File: src/rtl/hazard_fwd_ctrl_if.sv
// ID-stage request and hazard/forwarding response signals between the decode
// stage and the hazard unit.
interface hazard_fwd_ctrl_if #(
    parameter int CNT_W = 16
);
    logic             id_valid;
    logic [4:0]       id_rs;
    logic [4:0]       id_rt;
    logic [4:0]       id_rd;
    logic             id_reg_dst;
    logic             id_reg_write;
    logic             id_mem_read;
    logic             flush;

    logic             ex_reg_dst;
    logic [4:0]       ex_dest;
    logic [4:0]       mem_dest;
    logic [4:0]       wb_dest;
    logic             wb_reg_write;
    logic [1:0]       fwd_a;
    logic [1:0]       fwd_b;
    logic             stall;
    logic [CNT_W-1:0] stall_cnt;

    modport master (
        output id_valid, id_rs, id_rt, id_rd, id_reg_dst, id_reg_write, id_mem_read, flush,
        input  ex_reg_dst, ex_dest, mem_dest, wb_dest, wb_reg_write, fwd_a, fwd_b, stall,
               stall_cnt
    );

    modport slave (
        input  id_valid, id_rs, id_rt, id_rd, id_reg_dst, id_reg_write, id_mem_read, flush,
        output ex_reg_dst, ex_dest, mem_dest, wb_dest, wb_reg_write, fwd_a, fwd_b, stall,
               stall_cnt
    );
endinterface

File: src/rtl/hazard_fwd_ctrl.sv
// Pipeline hazard unit: tracks ID/EX, EX/MEM and MEM/WB control fields, selects ALU
// operand forwarding, and stalls one cycle on load-use with a saturating stall counter.
module hazard_fwd_ctrl #(
    parameter int CNT_W = 16
) (
    input logic              clk,
    input logic              rst_n,
    hazard_fwd_ctrl_if.slave bus
);
    logic             idex_valid_q;
    logic [4:0]       idex_rs_q;
    logic [4:0]       idex_rt_q;
    logic [4:0]       idex_rd_q;
    logic             idex_reg_dst_q;
    logic             idex_reg_write_q;
    logic             idex_mem_read_q;

    logic [4:0]       exmem_dest_q;
    logic             exmem_reg_write_q;
    logic             exmem_mem_read_q;

    logic [4:0]       memwb_dest_q;
    logic             memwb_reg_write_q;

    logic [CNT_W-1:0] cnt_q;

    logic [4:0]       ex_dest;
    logic             ex_reg_write;
    logic             ex_mem_read;
    logic             stall;
    logic             bubble;
    logic [1:0]       fwd_a;
    logic [1:0]       fwd_b;

    always_comb begin
        ex_dest      = idex_reg_dst_q ? idex_rd_q : idex_rt_q;
        ex_reg_write = idex_valid_q & idex_reg_write_q;
        ex_mem_read  = idex_valid_q & idex_mem_read_q;
        stall        = ex_reg_write & ex_mem_read & (ex_dest != 5'd0) & bus.id_valid &
                       ((ex_dest == bus.id_rs) | (ex_dest == bus.id_rt)) & ~bus.flush;
        bubble       = stall | bus.flush;
    end

    // EX/MEM wins over MEM/WB; register 0 never forwards.
    always_comb begin
        fwd_a = 2'b00;
        if (exmem_reg_write_q && (exmem_dest_q != 5'd0) && (exmem_dest_q == idex_rs_q)) begin
            fwd_a = 2'b10;
        end else if (memwb_reg_write_q && (memwb_dest_q != 5'd0) &&
                     (memwb_dest_q == idex_rs_q)) begin
            fwd_a = 2'b01;
        end

        fwd_b = 2'b00;
        if (exmem_reg_write_q && (exmem_dest_q != 5'd0) && (exmem_dest_q == idex_rt_q)) begin
            fwd_b = 2'b10;
        end else if (memwb_reg_write_q && (memwb_dest_q != 5'd0) &&
                     (memwb_dest_q == idex_rt_q)) begin
            fwd_b = 2'b01;
        end
    end

    always_ff @(posedge clk or negedge rst_n) begin
        if (!rst_n) begin
            idex_valid_q      <= 1'b0;
            idex_rs_q         <= 5'd0;
            idex_rt_q         <= 5'd0;
            idex_rd_q         <= 5'd0;
            idex_reg_dst_q    <= 1'b0;
            idex_reg_write_q  <= 1'b0;
            idex_mem_read_q   <= 1'b0;
            exmem_dest_q      <= 5'd0;
            exmem_reg_write_q <= 1'b0;
            exmem_mem_read_q  <= 1'b0;
            memwb_dest_q      <= 5'd0;
            memwb_reg_write_q <= 1'b0;
            cnt_q             <= '0;
        end else begin
            if (bubble) begin
                idex_valid_q     <= 1'b0;
                idex_rs_q        <= 5'd0;
                idex_rt_q        <= 5'd0;
                idex_rd_q        <= 5'd0;
                idex_reg_dst_q   <= 1'b0;
                idex_reg_write_q <= 1'b0;
                idex_mem_read_q  <= 1'b0;
            end else begin
                idex_valid_q     <= bus.id_valid;
                idex_rs_q        <= bus.id_rs;
                idex_rt_q        <= bus.id_rt;
                idex_rd_q        <= bus.id_rd;
                idex_reg_dst_q   <= bus.id_reg_dst;
                idex_reg_write_q <= bus.id_reg_write;
                idex_mem_read_q  <= bus.id_mem_read;
            end

            exmem_dest_q      <= ex_dest;
            exmem_reg_write_q <= ex_reg_write;
            exmem_mem_read_q  <= ex_mem_read;

            memwb_dest_q      <= exmem_dest_q;
            memwb_reg_write_q <= exmem_reg_write_q;

            if (stall && (cnt_q != '1)) begin
                cnt_q <= cnt_q + CNT_W'(1);
            end
        end
    end

    // A load in MEM has no data yet; the load-use stall must keep any valid consumer away.
    a_no_load_fwd : assert property (@(posedge clk) disable iff (!rst_n)
        !(exmem_mem_read_q && idex_valid_q && ((fwd_a == 2'b10) || (fwd_b == 2'b10))));

    assign bus.ex_reg_dst   = idex_reg_dst_q;
    assign bus.ex_dest      = ex_dest;
    assign bus.mem_dest     = exmem_dest_q;
    assign bus.wb_dest      = memwb_dest_q;
    assign bus.wb_reg_write = memwb_reg_write_q;
    assign bus.fwd_a        = fwd_a;
    assign bus.fwd_b        = fwd_b;
    assign bus.stall        = stall;
    assign bus.stall_cnt    = cnt_q;
endmodule
File: src/flat_wrapper.sv
// flat-port wrapper written by rule: the top's interface ports become plain ports
module hazard_fwd_ctrl_flat 
#(
    parameter int CNT_W = 16
)
  (clk, rst_n, bus_id_valid, bus_id_rs, bus_id_rt, bus_id_rd, bus_id_reg_dst, bus_id_reg_write, bus_id_mem_read, bus_flush, bus_ex_reg_dst, bus_ex_dest, bus_mem_dest, bus_wb_dest, bus_wb_reg_write, bus_fwd_a, bus_fwd_b, bus_stall, bus_stall_cnt);
  hazard_fwd_ctrl_if #(.CNT_W(CNT_W)) bus_i ();
  input logic clk;
  input logic rst_n;
  input wire logic [$bits(bus_i.id_valid)-1:0] bus_id_valid;
  input wire logic [$bits(bus_i.id_rs)-1:0] bus_id_rs;
  input wire logic [$bits(bus_i.id_rt)-1:0] bus_id_rt;
  input wire logic [$bits(bus_i.id_rd)-1:0] bus_id_rd;
  input wire logic [$bits(bus_i.id_reg_dst)-1:0] bus_id_reg_dst;
  input wire logic [$bits(bus_i.id_reg_write)-1:0] bus_id_reg_write;
  input wire logic [$bits(bus_i.id_mem_read)-1:0] bus_id_mem_read;
  input wire logic [$bits(bus_i.flush)-1:0] bus_flush;
  output wire logic [$bits(bus_i.ex_reg_dst)-1:0] bus_ex_reg_dst;
  output wire logic [$bits(bus_i.ex_dest)-1:0] bus_ex_dest;
  output wire logic [$bits(bus_i.mem_dest)-1:0] bus_mem_dest;
  output wire logic [$bits(bus_i.wb_dest)-1:0] bus_wb_dest;
  output wire logic [$bits(bus_i.wb_reg_write)-1:0] bus_wb_reg_write;
  output wire logic [$bits(bus_i.fwd_a)-1:0] bus_fwd_a;
  output wire logic [$bits(bus_i.fwd_b)-1:0] bus_fwd_b;
  output wire logic [$bits(bus_i.stall)-1:0] bus_stall;
  output wire logic [$bits(bus_i.stall_cnt)-1:0] bus_stall_cnt;
  assign bus_i.id_valid = bus_id_valid;
  assign bus_i.id_rs = bus_id_rs;
  assign bus_i.id_rt = bus_id_rt;
  assign bus_i.id_rd = bus_id_rd;
  assign bus_i.id_reg_dst = bus_id_reg_dst;
  assign bus_i.id_reg_write = bus_id_reg_write;
  assign bus_i.id_mem_read = bus_id_mem_read;
  assign bus_i.flush = bus_flush;
  assign bus_ex_reg_dst = bus_i.ex_reg_dst;
  assign bus_ex_dest = bus_i.ex_dest;
  assign bus_mem_dest = bus_i.mem_dest;
  assign bus_wb_dest = bus_i.wb_dest;
  assign bus_wb_reg_write = bus_i.wb_reg_write;
  assign bus_fwd_a = bus_i.fwd_a;
  assign bus_fwd_b = bus_i.fwd_b;
  assign bus_stall = bus_i.stall;
  assign bus_stall_cnt = bus_i.stall_cnt;
  hazard_fwd_ctrl #(.CNT_W(CNT_W)) u_core (.clk(clk), .rst_n(rst_n), .bus(bus_i));
endmodule
File: config.mk
export PLATFORM = ihp-sg13g2
export DESIGN_NAME = hazard_fwd_ctrl_flat
export DESIGN_NICKNAME = d
export VERILOG_FILES = /design/src/rtl/hazard_fwd_ctrl_if.sv /design/src/rtl/hazard_fwd_ctrl.sv /design/src/flat_wrapper.sv
export SDC_FILE = /design/constraint.sdc
export NUM_CORES = 1
export LEC_CHECK = 0
export BUFFER_PORTS_ARGS = -buffer_cell sg13g2_buf_4
export CAP_MARGIN = 20
export CELL_PAD_IN_SITES_DETAIL_PLACEMENT = 0
export CELL_PAD_IN_SITES_GLOBAL_PLACEMENT = 2
export CORE_MARGIN = 24
export CORE_UTILIZATION = 28
export DETAILED_ROUTE_END_ITERATION = 12
export GPL_ROUTABILITY_DRIVEN = 0
export PLACE_DENSITY = 0.67
export SLEW_MARGIN = 10
export SYNTH_ARGS = -nofsm -noshare
export SYNTH_HDL_FRONTEND = slang
export SYNTH_SLANG_ARGS = --single-unit
File: constraint.sdc
create_clock -name clk -period 1.7 [get_ports clk]
set_input_delay 0.255 -clock clk [delete_from_list [all_inputs] [get_ports clk]]
set_output_delay 0.255 -clock clk [all_outputs]
set_load 0.1 [all_outputs]
# Yosys cells after proc, flatten, opt, wreduce, memory -nomap -nowiden
# Cells that the tools add are included.
# Widths: inputs -> output; s select.
dict set report totals {
  ff_bits 47
  elab_cells 52
  out_inout_bits 38
  in_bits 22
}
dict set report op_classes {
  add_sub_neg 1
  reduce_logical 10
  muxes 12
  bitwise 10
  eq_ne 7
}
# op count
set ops {}
lappend ops {{$eq 5x5->1} 6}
lappend ops {{$mux 5} 4}
lappend ops {{$add 16x1->16 const B} 1}
lappend ops {{$ne 16x16->1 const B} 1}
lappend ops {{$reduce_bool 5->1} 3}
lappend ops {{$and 1x1->1} 7}
lappend ops {{$logic_and 1x1->1} 7}
lappend ops {{$mux 1} 6}
lappend ops {{$mux 2} 2}
lappend ops {{$or 1x1->1} 2}
lappend ops {{$not 1->1} 1}

# Depth between registers and ports, before layout
# Gate-level depths: netlist of run 1.
dict set report logic_depth {
  depth_word 8
  depth_mapped 9
  ltp_nobuf 6
}

# Least setup slack after synthesis of run 1
# No wires, ideal clock.
dict set report synth_timing {
  kind {flip-flop to output port}
  startpoint {reg u_core.exmem_dest_q[3], in the netlist u_core.bus.mem_dest[3]}
  endpoint {out bus_fwd_b[0]}
  t_arrival_ns 3.034
  n_path_buf 0
  stages_incl_launch_ff 5
  path_slack_ns -1.589
  required_time_ns 1.445
  cell_sequence {dfrbpq_1 > or4_1 > o21ai_1 > nor4_1 > nor4_1}
}
dict set report synth_via {
  elab_chain_cells 4
  word_cells_on_any_way 5
  cone_classes {eq/ne (1); mux (1); reduce/logical (3)}
}
# element line_no
set synth_lines {}
lappend synth_lines {{start, declared} hazard_fwd_ctrl.sv:18} ;# logic [4:0] exmem_dest_q;
lappend synth_lines {{start signal, assigned} hazard_fwd_ctrl.sv:97} ;# exmem_dest_q <= ex_dest;
lappend synth_lines {{$reduce_bool 5->1} hazard_fwd_ctrl.sv:55} ;# if (exmem_reg_write_q && (exmem_dest_q != 5'd0) && (exmem_dest_q == idex_rt_q)) begin
lappend synth_lines {{$logic_and 1x1->1} hazard_fwd_ctrl.sv:55}
lappend synth_lines {{$logic_and 1x1->1 *} hazard_fwd_ctrl.sv:55}
lappend synth_lines {{$mux 2 *} hazard_fwd_ctrl.sv:55}
lappend synth_lines {{end, declared} flat_wrapper.sv:24} ;# output wire logic [$bits(bus_i.fwd_b)-1:0] bus_fwd_b;
# Every way passes the cells marked *; elsewhere a longest branch is shown, timed or not.

# Final worst setup path of run 1
dict set report layout_timing {
  startpoint {reg u_core.idex_reg_dst_q, in the netlist u_core.bus.ex_reg_dst}
  endpoint {out bus_stall}
}
dict set report layout_via {
  elab_chain_cells 6
  word_cells_on_any_way 9
  cone_classes {eq/ne (2); mux (1); bitwise (5); reduce/logical (1)}
}
# element line_no
set layout_lines {}
lappend layout_lines {{start, declared} hazard_fwd_ctrl.sv:14} ;# logic idex_reg_dst_q;
lappend layout_lines {{start signal, assigned} hazard_fwd_ctrl.sv:92} ;# idex_reg_dst_q <= bus.id_reg_dst;
lappend layout_lines {{$mux 5 *} hazard_fwd_ctrl.sv:36} ;# ex_dest = idex_reg_dst_q ? idex_rd_q : idex_rt_q;
lappend layout_lines {{$reduce_bool 5->1} hazard_fwd_ctrl.sv:39} ;# stall = ex_reg_write & ex_mem_read & (ex_dest != 5'd0) & bus.id_valid &
lappend layout_lines {{$and 1x1->1 (2 in series)} hazard_fwd_ctrl.sv:39}
lappend layout_lines {{$and 1x1->1 *} hazard_fwd_ctrl.sv:39}
lappend layout_lines {{$and 1x1->1 *} hazard_fwd_ctrl.sv:40} ;# ((ex_dest == bus.id_rs) | (ex_dest == bus.id_rt)) & ~bus.flush;
lappend layout_lines {{end, declared} flat_wrapper.sv:25} ;# output wire logic [$bits(bus_i.stall)-1:0] bus_stall;
# Marks and branches as above.

==> results of run 1 <==
## sequential cells by signal, summed over array words and instances, names as in the netlist
register / cells
u_core.bus.ex_reg_dst: 1
u_core.bus.mem_dest: 5
u_core.bus.stall_cnt: 16
u_core.bus.wb_dest: 5
u_core.bus.wb_reg_write: 1
u_core.exmem_reg_write_q: 1
u_core.idex_mem_read_q: 1
u_core.idex_rd_q: 5
u_core.idex_reg_write_q: 1
u_core.idex_rs_q: 5
u_core.idex_rt_q: 5
u_core.idex_valid_q: 1
## critical path: stages (launching register included)
cell      delay, ns
dfrbpq_2       0.23
mux2_2         0.23
xnor2_1        0.11
nor3_1         0.12
a22oi_1        0.16
nor2_2         0.11
buf_8          0.13
## stage by stage
step	std cells	utilization, %
after floorplan	206	-
after global placement	274	35.4
after detailed placement	274	35.4
after CTS	290	36.7
after global routing	292	36.9
final	292	36.9
## worst min-delay path by stage
stage                              from                 endpoint  slack (ns)  cells past startpoint
2_1_floorplan  u_core.exmem_reg_write_q  u_core.bus.wb_reg_write        0.19                      0
3_3_place_gp   u_core.exmem_reg_write_q  u_core.bus.wb_reg_write        0.23                      0
3_5_place_dp   u_core.exmem_reg_write_q  u_core.bus.wb_reg_write        0.22                      0
4_1_cts                    bus_id_rd[3]      u_core.idex_rd_q[3]        0.15                      3
5_1_grt                    bus_id_rd[3]      u_core.idex_rd_q[3]        0.14                      3
6_report                   bus_id_rd[3]      u_core.idex_rd_q[3]        0.16                      3
## logic make-up (layout without fill, tap and decap cells)
kind of cell              after synthesis  in the layout  synth area share, %
and+or+nand+nor                        73             73                 17.5
DFF                                    47             47                 56.5
xor gates and xnor gates               43             43                 15.3
buffers and inverters                  30            116                 5.79
muxes                                   7              7                 3.34
AOI/OAI and AO/OA                       6              6                 1.56
## power by group through the flow
stage / combinational (W) / clock, W / sequential [W]
6_report: 0.000275 / 0.000476 / 0.00155
5_1_grt: 0.000293 / 0.000539 / 0.00155
4_1_cts: 0.000276 / 0.000499 / 0.00155
3_5_place_dp: 0.000276 / 0 / 0.00157
3_3_place_gp: 0.000276 / 0 / 0.00157
2_1_floorplan: 0.000120 / 0 / 0.00162
## area by class of cell
| type | instances | area, um2 | share of cell area (%) |
|---|---|---|---|
| repair buffers | 75 | 992 | 19.0 |
| multi-input cells | 129 | 1590 | 30.6 |
| clock inverters | 1 | 5.44 | 0.104 |
| clock buffers | 15 | 174 | 3.34 |
| inverters | 25 | 136 | 2.61 |
| flip-flops and latches | 47 | 2310 | 44.3 |
## per-layer routing
metal   up-vias  share of wire (%)  GRT usage [%]
Metal3        4                 42           5.83
Metal1      884                  -              -
Metal5        -                  0              0
Metal2      688                 58           10.6
Metal4        0               0.26              0
## cell usage in the layout, fill, tap and decap left out, drive strengths merged
cell type / n
a22oi: 1
nand3: 4
nand2b: 2
buf: 90
or4: 5
nor3: 15
and3: 1
o21ai: 3
nand2: 3
inv: 26
nor2: 25
dfrbpq: 47
mux2: 7
and2: 3
nand4: 7
xor2: 22
nor4: 7
or3: 1
a21o: 2
xnor2: 21
## synth_stat cells
library cell  instances
or3_1                 1
mux2_1                2
and2_1                3
nand2b_2              1
or4_1                 5
mux2_2                5
a22oi_1               1
nand2b_1              1
nand3_1               4
and3_1                1
nand2_1               3
buf_8                 3
nor3_1               10
nor3_2                5
a21o_1                2
xor2_1               22
nand4_1               7
inv_1                25
nor2_1               25
o21ai_1               3
buf_4                 2
nor4_1                7
dfrbpq_1             47
xnor2_1              21
## timing repair
item / 4_1_cts / 5_1_grt
endpoints found under the hold margin: 0 / 0
setup endpoints to repair: 0 / 3
setup buffers: 0 / 2
resized for setup: 0 / 2
==> flow_metrics.py, run 1 <==
metrics = {
    "routing": {
        "routed-via-count": 1576,
        "routedWlPerCell_um": 27.7,
        "drt_first_pass_iters": 2,
        "final_antenna_net_count": 0,
        "drt-metal2-wl_mm": 4.69,
        "drc_errors": 0,
        "wl_metal3_mm": 3.38,
        "via_per_inst": 5.40,
        "totalWireLength_mm": 8.09,
        "drt_first_iter_violations": 60,
        "dr_wl_metal4_um": 21,
    },
    "finish": {
        "layout.nets": 309,
        "fill_cells": 891,
        "area_growth_syn_to_layout_pct": 28.0,
        "drive_gt1_share_pct": 32.2,
        "fin_area_mm2": 0.00522,
        "antenna_cells": 0,
    },
    "hold_path": {
        "hp-class": "primary input to register",
    },
    "sta": {
        "finalCritPeriodShare_pct": 92.8,
        "worst_pin_slew_ns": 0.255,
        "finalCriticalPeriod_ns": 1.58,
        "fin_tns_setup_ns": 0,
        "setup_viol": 0,
        "hold_viol": 0,
        "whs_ns": 0.164,
        "fmax_mhz": 634,
        "finClkSkew_ns": 0.00611,
        "slew_headroom_pct": 89.8,
        "drv_fanout": 0,
        "setup_ws_ns": 0.122,
        "drv_slew": 0,
    },
    "grt": {
        "grt_max_degree": 9,
        "track_usage_pct": 3.98,
        "grt_overflow": 0,
        "grt_pass1_wl_mm": 12.4,
        "antenna_found_initial": 0,
        "grt_pass1_vias": 1717,
    },
    "critical_path": {
        "cp-start-kind": "register",
        "critPathCapture": "bus_stall",
        "crit_required_ns": 1.44,
        "cp-end-kind": "output pin",
        "worst-r2r-cell-count": 8,
        "path_class": "register to output pin",
        "cp-startpoint": "u_core.bus.ex_reg_dst",
        "cp_max_fo": 6,
        "crit-reg2reg-launch": "u_core.bus.ex_reg_dst",
        "critPathArrivalTime_ns": 1.32,
        "reg2reg_slack_ns": 0.13,
        "r2r-end": "u_core.bus.stall_cnt[3]",
    },
    "pwr": {
        "seqPwrFrac_pct": 67.3,
        "comb_power_share_pct": 12.0,
        "leakage_nw": 586,
        "p_total_w": 0.00230,
        "vdd_drop_max_mv": 3.18,
        "intPower_w": 0.00186,
        "netSwitchingPower_w": 0.000440,
        "power_density_mw_per_mm2": 440,
        "clkPwrFrac_pct": 20.7,
        "swShare_pct": 19.2,
    },
    "cts": {
        "clk_pin_slew_ns": 0.05,
        "cts_hold_buf": 0,
        "cts_tree": "done",
        "cts.sinks": 47,
        "cts_root_buf": "buf_4",
        "cts_buffers": 9,
        "clk_path_buf_depth": 2,
        "clock_latency_ns": 0.23,
        "htreeDepth": 3,
    },
    "run_status": {
        "status": "finished, final reports clean",
    },
    "place": {
        "portBuffers": 59,
        "dp_slack_ns": 0.173,
        "dp_hpwl_mm": 6.66,
        "postPlaceCellArea_mm2": 0.00500,
    },
    "floorplanning": {
        "die-area_mm2": 0.0284,
        "die_y_um": 169,
        "core_mm2": 0.0141,
        "rows": 31,
        "start_util_pct": 28.9,
        "tap_cells": 0,
        "die_w_um": 169,
        "pin_count": 60,
    },
    "yosys": {
        "ys_ff_latch": 47,
        "yosysTopAreaCell": "dfrbpq_1",
        "syn_area_per_cell_um2": 19.8,
        "syn_nets": 228,
        "synth_top_cell_area_share_pct": 56.5,
        "ys_warn_count": 1,
        "synth_area_leaders": "dfrbpq_1 57%, xor2_1 7.8%, xnor2_1 7.5%, nor2_1 4.5%, inv_1 3.3%",
        "synth_cells": 206,
        "synth_cell_type_count": 24,
        "syn_area_mm2": 0.00408,
        "ys_seq_area_share_pct": 56.5,
    },
    "job": {
        "maxCapViolations": 0,
    },
}
Note: power is estimated with default switching activity, not from simulation.
==> run 2: changes to the inputs <==
--- a/config.mk
+++ b/config.mk
@@ -5,7 +5,7 @@
 export SDC_FILE = /design/constraint.sdc
 export NUM_CORES = 1
 export LEC_CHECK = 0
-export BUFFER_PORTS_ARGS = -buffer_cell sg13g2_buf_4
+export BUFFER_PORTS_ARGS = -buffer_cell sg13g2_buf_2
 export CAP_MARGIN = 20
 export CELL_PAD_IN_SITES_DETAIL_PLACEMENT = 0
 export CELL_PAD_IN_SITES_GLOBAL_PLACEMENT = 2
@@ -13,6 +13,7 @@
 export CORE_UTILIZATION = 28
 export DETAILED_ROUTE_END_ITERATION = 12
 export GPL_ROUTABILITY_DRIVEN = 0
+export MAX_ROUTING_LAYER = Metal4
 export PLACE_DENSITY = 0.67
 export SLEW_MARGIN = 10
 export SYNTH_ARGS = -nofsm -noshare
==> run 2 against run 1 <==
Against the previous run: worst hold slack got worse by 0.0039 ns; sequential share of layout area rose by 2.1 points; critical endpoint unchanged; final cell count rose by 2.7%; clock skew rose by 0.0041 ns; sequential cell count did not move.
==> flow_metrics.py, run 2 (same netlist as run 1, synthesis figures left out) <==
metrics = {
    "finish": {
        "final_common_cell": "buf_2",
        "final_cell_mix": "60 x buf_2, 41 x dfrbpq_1, 27 x buf_1, 26 x inv_1, 24 x nor2_1",
        "fin_area_mm2": 0.00498,
        "largest_register_ffs": 16,
        "fill_cells": 940,
        "postLayoutCoreUtil_pct": 35.3,
        "drive_gt1_share_pct": 31.7,
        "layout.nets": 317,
        "antenna_cells": 0,
        "area_growth_syn_to_layout_pct": 22.3,
    },
    "grt": {
        "grt_pass1_vias": 1755,
        "grt_max_degree": 9,
        "metal3_usage_pct": 6.15,
        "grt_pass1_wl_mm": 12.8,
        "antenna_found_initial": 0,
        "metal4_usage_pct": 0,
        "busiest_layer": "Metal2",
        "grt_overflow": 0,
        "track_usage_pct": 5.73,
        "use_metal2_pct": 10.9,
    },
    "cts": {
        "cts_buffers": 9,
        "cts.sinks": 47,
        "clock_latency_ns": 0.24,
        "cts_root_buf": "buf_4",
        "cts_hold_buf": 0,
        "cts_tree": "done",
        "clk_path_buf_depth": 2,
        "htreeDepth": 3,
        "clk_pin_slew_ns": 0.05,
    },
    "run_status": {
        "status": "finished, final reports clean",
    },
    "sta": {
        "finClkSkew_ns": 0.0102,
        "drv_slew": 0,
        "finalCriticalPeriod_ns": 1.58,
        "fmax_mhz": 635,
        "fin_tns_setup_ns": 0,
        "rsz0062_at_grt": "no",
        "finalCritPeriodShare_pct": 92.7,
        "worst_pin_slew_ns": 0.272,
        "drv_fanout": 0,
        "setup_viol": 0,
        "hold_viol": 0,
        "setup_ws_ns": 0.125,
        "slew_headroom_pct": 89.2,
    },
    "critical_path": {
        "crit_buf_inv": 2,
        "reg2reg_slack_ns": 0.23,
        "slowest_stage": "dfrbpq_2",
        "crit_chain": "mux2_2 -> xnor2_1 -> nor3_2 -> a22oi_1 -> buf_4 -> nor2_2 -> buf_16",
        "cp-start-kind": "register",
        "path_delay_family": "flip-flops",
        "crit_required_ns": 1.44,
        "r2r-end": "u_core.bus.stall_cnt[10]",
        "critPathArrivalTime_ns": 1.32,
        "max_stage_delay_ns": 0.23,
        "cp-end-kind": "output pin",
        "cp_max_fo": 6,
        "crit-reg2reg-launch": "u_core.bus.ex_reg_dst",
        "worst-r2r-cell-count": 8,
        "path_class": "register to output pin",
    },
    "floorplanning": {
        "die_y_um": 169,
        "pin_count": 60,
        "start_util_pct": 28.9,
        "core_mm2": 0.0141,
        "tap_cells": 0,
        "die_w_um": 169,
        "die-area_mm2": 0.0284,
        "rows": 31,
    },
    "routing": {
        "routed-via-count": 1603,
        "drt_first_iter_violations": 75,
        "drc_errors": 0,
        "routedWlPerCell_um": 27.6,
        "via_per_inst": 5.34,
        "totalWireLength_mm": 8.28,
        "drt_first_pass_iters": 3,
        "final_antenna_net_count": 0,
    },
    "pwr": {
        "power_density_mw_per_mm2": 458,
        "vdd_drop_max_mv": 9.89,
        "p_total_w": 0.00228,
        "leakage_nw": 587,
    },
    "place": {
        "dp_slack_ns": 0.163,
        "postPlaceCellArea_mm2": 0.00473,
        "dp_hpwl_mm": 6.70,
        "portBuffers": 59,
    },
    "hold_path": {
        "holdPathStages": 3,
        "hold_end": "u_core.idex_rd_q[3]",
        "hp-class": "primary input to register",
        "min_from": "bus_id_rd[3]",
    },
    "job": {
        "maxCapViolations": 0,
    },
}
[run 2: worst max-delay path by stage]
stage	startpoint	end	slack, ns	cells after the start
floorplan	u_core.bus.mem_dest[1]	bus_fwd_b[0]	-0.37	4
CTS	u_core.bus.ex_reg_dst	bus_stall	0.002	6
global route	u_core.bus.ex_reg_dst	bus_stall	0.006	7
finish	u_core.bus.ex_reg_dst	bus_stall	0.12	7
global placement	u_core.bus.ex_reg_dst	u_core.bus.ex_reg_dst	0.18	8
detailed placement	u_core.bus.ex_reg_dst	u_core.bus.stall_cnt[3]	0.16	7
[run 2: metrics by stage]
step | hold slack, ns | instances
2_1_floorplan | 0.194 | 206
3_3_place_gp | 0.214 | 277
3_5_place_dp | 0.213 | 277
4_1_cts | 0.144 | 293
5_1_grt | 0.129 | 300
6_report | 0.160 | 300
[run 2: where the power goes]
part / internal, W / total, W / switching, W
combinational: 0.0000834 / 0.000259 / 0.000175
sequential: 0.00152 / 0.00154 / 0.0000266
clock: 0.000236 / 0.000480 / 0.000244
[run 2: layout make-up]
type / instances / area [um2] / share of cell area (%)
timing repair buffer: 83 / 757 / 15.2
clock buffer: 15 / 174 / 3.49
sequential: 47 / 2310 / 46.4
clock inverter: 1 / 5.44 / 0.109
multi-input combinational: 129 / 1600 / 32.1
inverter: 25 / 136 / 2.73
[run 2: repair_timing]
action | 4_1_cts | 5_1_grt
resized for setup | 0 | 2
setup buffers | 0 | 7
setup endpoints to repair | 0 | 8
endpoints found under the hold margin | 0 | 0
[run 2: metal layers]
metal | routed length [um] | vias to the layer above
Metal2 | 4890 | 692
Metal4 | 22 | 0
Metal3 | 3360 | 8
Metal5 | 0 | -
Metal1 | - | 903
[run 2: worst min-delay path, delay by kind of cell]
family                 cells  cell delay (ns)
buffers and inverters      2             0.09
AND/OR/NAND/NOR            1             0.03
==> run 3: changes to the inputs <==
--- a/config.mk
+++ b/config.mk
@@ -10,11 +10,12 @@
 export CELL_PAD_IN_SITES_DETAIL_PLACEMENT = 0
 export CELL_PAD_IN_SITES_GLOBAL_PLACEMENT = 2
 export CORE_MARGIN = 24
-export CORE_UTILIZATION = 28
+export CORE_UTILIZATION = 36
 export DETAILED_ROUTE_END_ITERATION = 12
 export GPL_ROUTABILITY_DRIVEN = 0
 export MAX_ROUTING_LAYER = Metal4
-export PLACE_DENSITY = 0.67
+export PLACE_DENSITY = 0.83
+export REMOVE_ABC_BUFFERS = 1
 export SLEW_MARGIN = 10
 export SYNTH_ARGS = -nofsm -noshare
 export SYNTH_HDL_FRONTEND = slang
==> run 3 against run 2 <==
Against the previous run: sequential cell count did not move; routed wire length down 8.3%; clock skew fell by 0.0062 ns; worst hold slack improved by 0.0048 ns; die area is 16% lower; clock-buffer cell count fell by 6; cell area fell by 3.3%; clock power down 10%; non-clock buffer count fell by 7; setup slack worse by 0.028 ns; critical endpoint unchanged.
==> flow_metrics.py, run 3 (same netlist as run 1, synthesis figures left out) <==
metrics = {
    "routing": {
        "drt_first_iter_violations": 95,
        "routed-via-count": 1587,
        "totalWireLength_mm": 7.59,
        "drc_errors": 0,
        "final_antenna_net_count": 0,
        "dr_wl_metal4_um": 15,
        "via_per_inst": 5.53,
        "drt_first_pass_iters": 4,
        "routed.top_layer": "Metal4",
        "routedWlPerCell_um": 26.5,
        "wl_metal3_mm": 3.02,
        "drt-metal2-wl_mm": 4.56,
    },
    "finish": {
        "final_common_cell": "buf_2",
        "seqCellArea_mm2": 0.00230,
        "fill_cells": 667,
        "layout.nets": 310,
        "fin_area_mm2": 0.00482,
        "area_growth_syn_to_layout_pct": 18.3,
        "postLayoutCoreUtil_pct": 44.5,
        "antenna_cells": 0,
        "multi_input_area_mm2": 0.00155,
        "largest_register_ffs": 16,
        "final_cell_mix": "59 x buf_2, 46 x dfrbpq_1, 26 x inv_1, 24 x nor2_1, 22 x xor2_1",
        "drive_gt1_share_pct": 28.9,
    },
    "sta": {
        "setup_ws_ns": 0.0964,
        "drv_fanout": 0,
        "finClkSkew_ns": 0.00396,
        "setup_viol": 0,
        "drv_slew": 0,
        "finalCriticalPeriod_ns": 1.60,
        "hold_viol": 0,
        "slew_headroom_pct": 91.0,
        "fmax_mhz": 624,
        "rsz0062_at_grt": "no",
        "finalCritPeriodShare_pct": 94.3,
        "whs_ns": 0.165,
        "worst_pin_slew_ns": 0.227,
    },
    "cts": {
        "cts_tree": "done",
        "clk_pin_slew_ns": 0.04,
        "clk_path_buf_depth": 2,
        "cts_buffers": 9,
        "cts_root_buf": "buf_4",
        "cts_hold_buf": 0,
        "clock_latency_ns": 0.23,
        "cts.sinks": 47,
        "htreeDepth": 3,
    },
    "critical_path": {
        "path_class": "register to output pin",
        "cp_max_fo": 6,
        "worst-r2r-cell-count": 8,
        "critPathArrivalTime_ns": 1.35,
        "crit-reg2reg-launch": "u_core.bus.ex_reg_dst",
        "reg2reg_slack_ns": 0.14,
        "r2r-end": "u_core.bus.stall_cnt[3]",
        "crit_required_ns": 1.44,
        "cp-end-kind": "output pin",
        "cp-start-kind": "register",
    },
    "pwr": {
        "power_density_mw_per_mm2": 460,
        "vdd_drop_max_mv": 5.81,
        "swShare_pct": 19.3,
        "clkPwrFrac_pct": 19.4,
        "intPower_w": 0.00179,
        "seqPwrFrac_pct": 69.5,
        "netSwitchingPower_w": 0.000428,
        "leakage_nw": 396,
        "comb_power_share_pct": 11.1,
    },
    "floorplanning": {
        "die-area_mm2": 0.0238,
        "pin_count": 60,
        "start_util_pct": 37.6,
        "die_y_um": 154,
        "core_mm2": 0.0108,
        "tap_cells": 0,
        "die_w_um": 154,
        "rows": 27,
    },
    "place": {
        "dp_hpwl_mm": 6.17,
        "portBuffers": 59,
        "dp_slack_ns": 0.166,
        "postPlaceCellArea_mm2": 0.00466,
    },
    "grt": {
        "grt_overflow": 0,
        "grt_pass1_vias": 1720,
        "grt_max_degree": 9,
        "track_usage_pct": 6.33,
        "grt_pass1_wl_mm": 11.9,
        "antenna_found_initial": 0,
    },
    "hold_path": {
        "min_from": "bus_id_rd[4]",
        "holdPathStages": 3,
        "hold_end": "u_core.idex_rd_q[4]",
        "hp-class": "primary input to register",
    },
    "job": {
        "maxCapViolations": 0,
    },
    "run_status": {
        "status": "finished, final reports clean",
    },
}
## run 3: cell count changes in the layout (fill, tap and decap cells not counted), sizes merged
cell / delta
buf: -13
## run 3: how the worst max path moves through the flow
stage / startpoint / end / slack [ns] / depth (start not counted)
after floorplan: u_core.bus.mem_dest[3] / bus_fwd_b[0] / -1.59 / 4
after global placement: u_core.bus.ex_reg_dst / u_core.bus.stall_cnt[3] / 0.21 / 7
after detailed placement: u_core.bus.ex_reg_dst / u_core.bus.stall_cnt[3] / 0.17 / 7
after CTS: u_core.bus.ex_reg_dst / bus_stall / 0.02 / 6
after global routing: u_core.bus.ex_reg_dst / bus_stall / 0.004 / 6
final: u_core.bus.ex_reg_dst / bus_stall / 0.1 / 6
## run 3: power groups by stage
stage               Clock (W)  Combinational (W)  Sequential (W)
global placement            0           0.000246         0.00156
CTS                  0.000442           0.000247         0.00154
detailed placement          0           0.000246         0.00156
floorplan                   0           0.000108         0.00162
global route         0.000487           0.000266         0.00154
finish               0.000430           0.000247         0.00154
## run 3: repair_timing
action	4_1_cts	5_1_grt
pin swaps	0	2
setup endpoints to repair	1	2
setup buffers	0	2
gates resized for setup	1	2
## run 3: worst max-delay path, stage by stage (launching register included)
cell and delay (ns):
dfrbpq_2 0.23, mux2_2 0.23, xnor2_1 0.11, nor3_1 0.11, a22oi_1 0.16, nor2_2 0.15, buf_16 0.12
## run 3: metal layers
layer	track usage, %	vias to the layer above
Metal3	6.29	8
Metal5	-	-
Metal2	12.7	705
Metal1	-	874
Metal4	0	0
## run 3: layout make-up
class	count	area share, %
clock buffers	9	2.71
clock inverters	1	0.113
inverters	25	2.82
multi-input cells	129	32.1
flip-flops and latches	47	47.8
repair buffers	76	14.5
## run 3: through the flow
stage	cells	TNS, ns	total power [W]
floorplan	201	-22.21	0.00173
global placement	275	0	0.00181
detailed placement	275	0	0.00181
CTS	285	0	0.00223
global route	287	0	0.00230
finish	287	0	0.00222
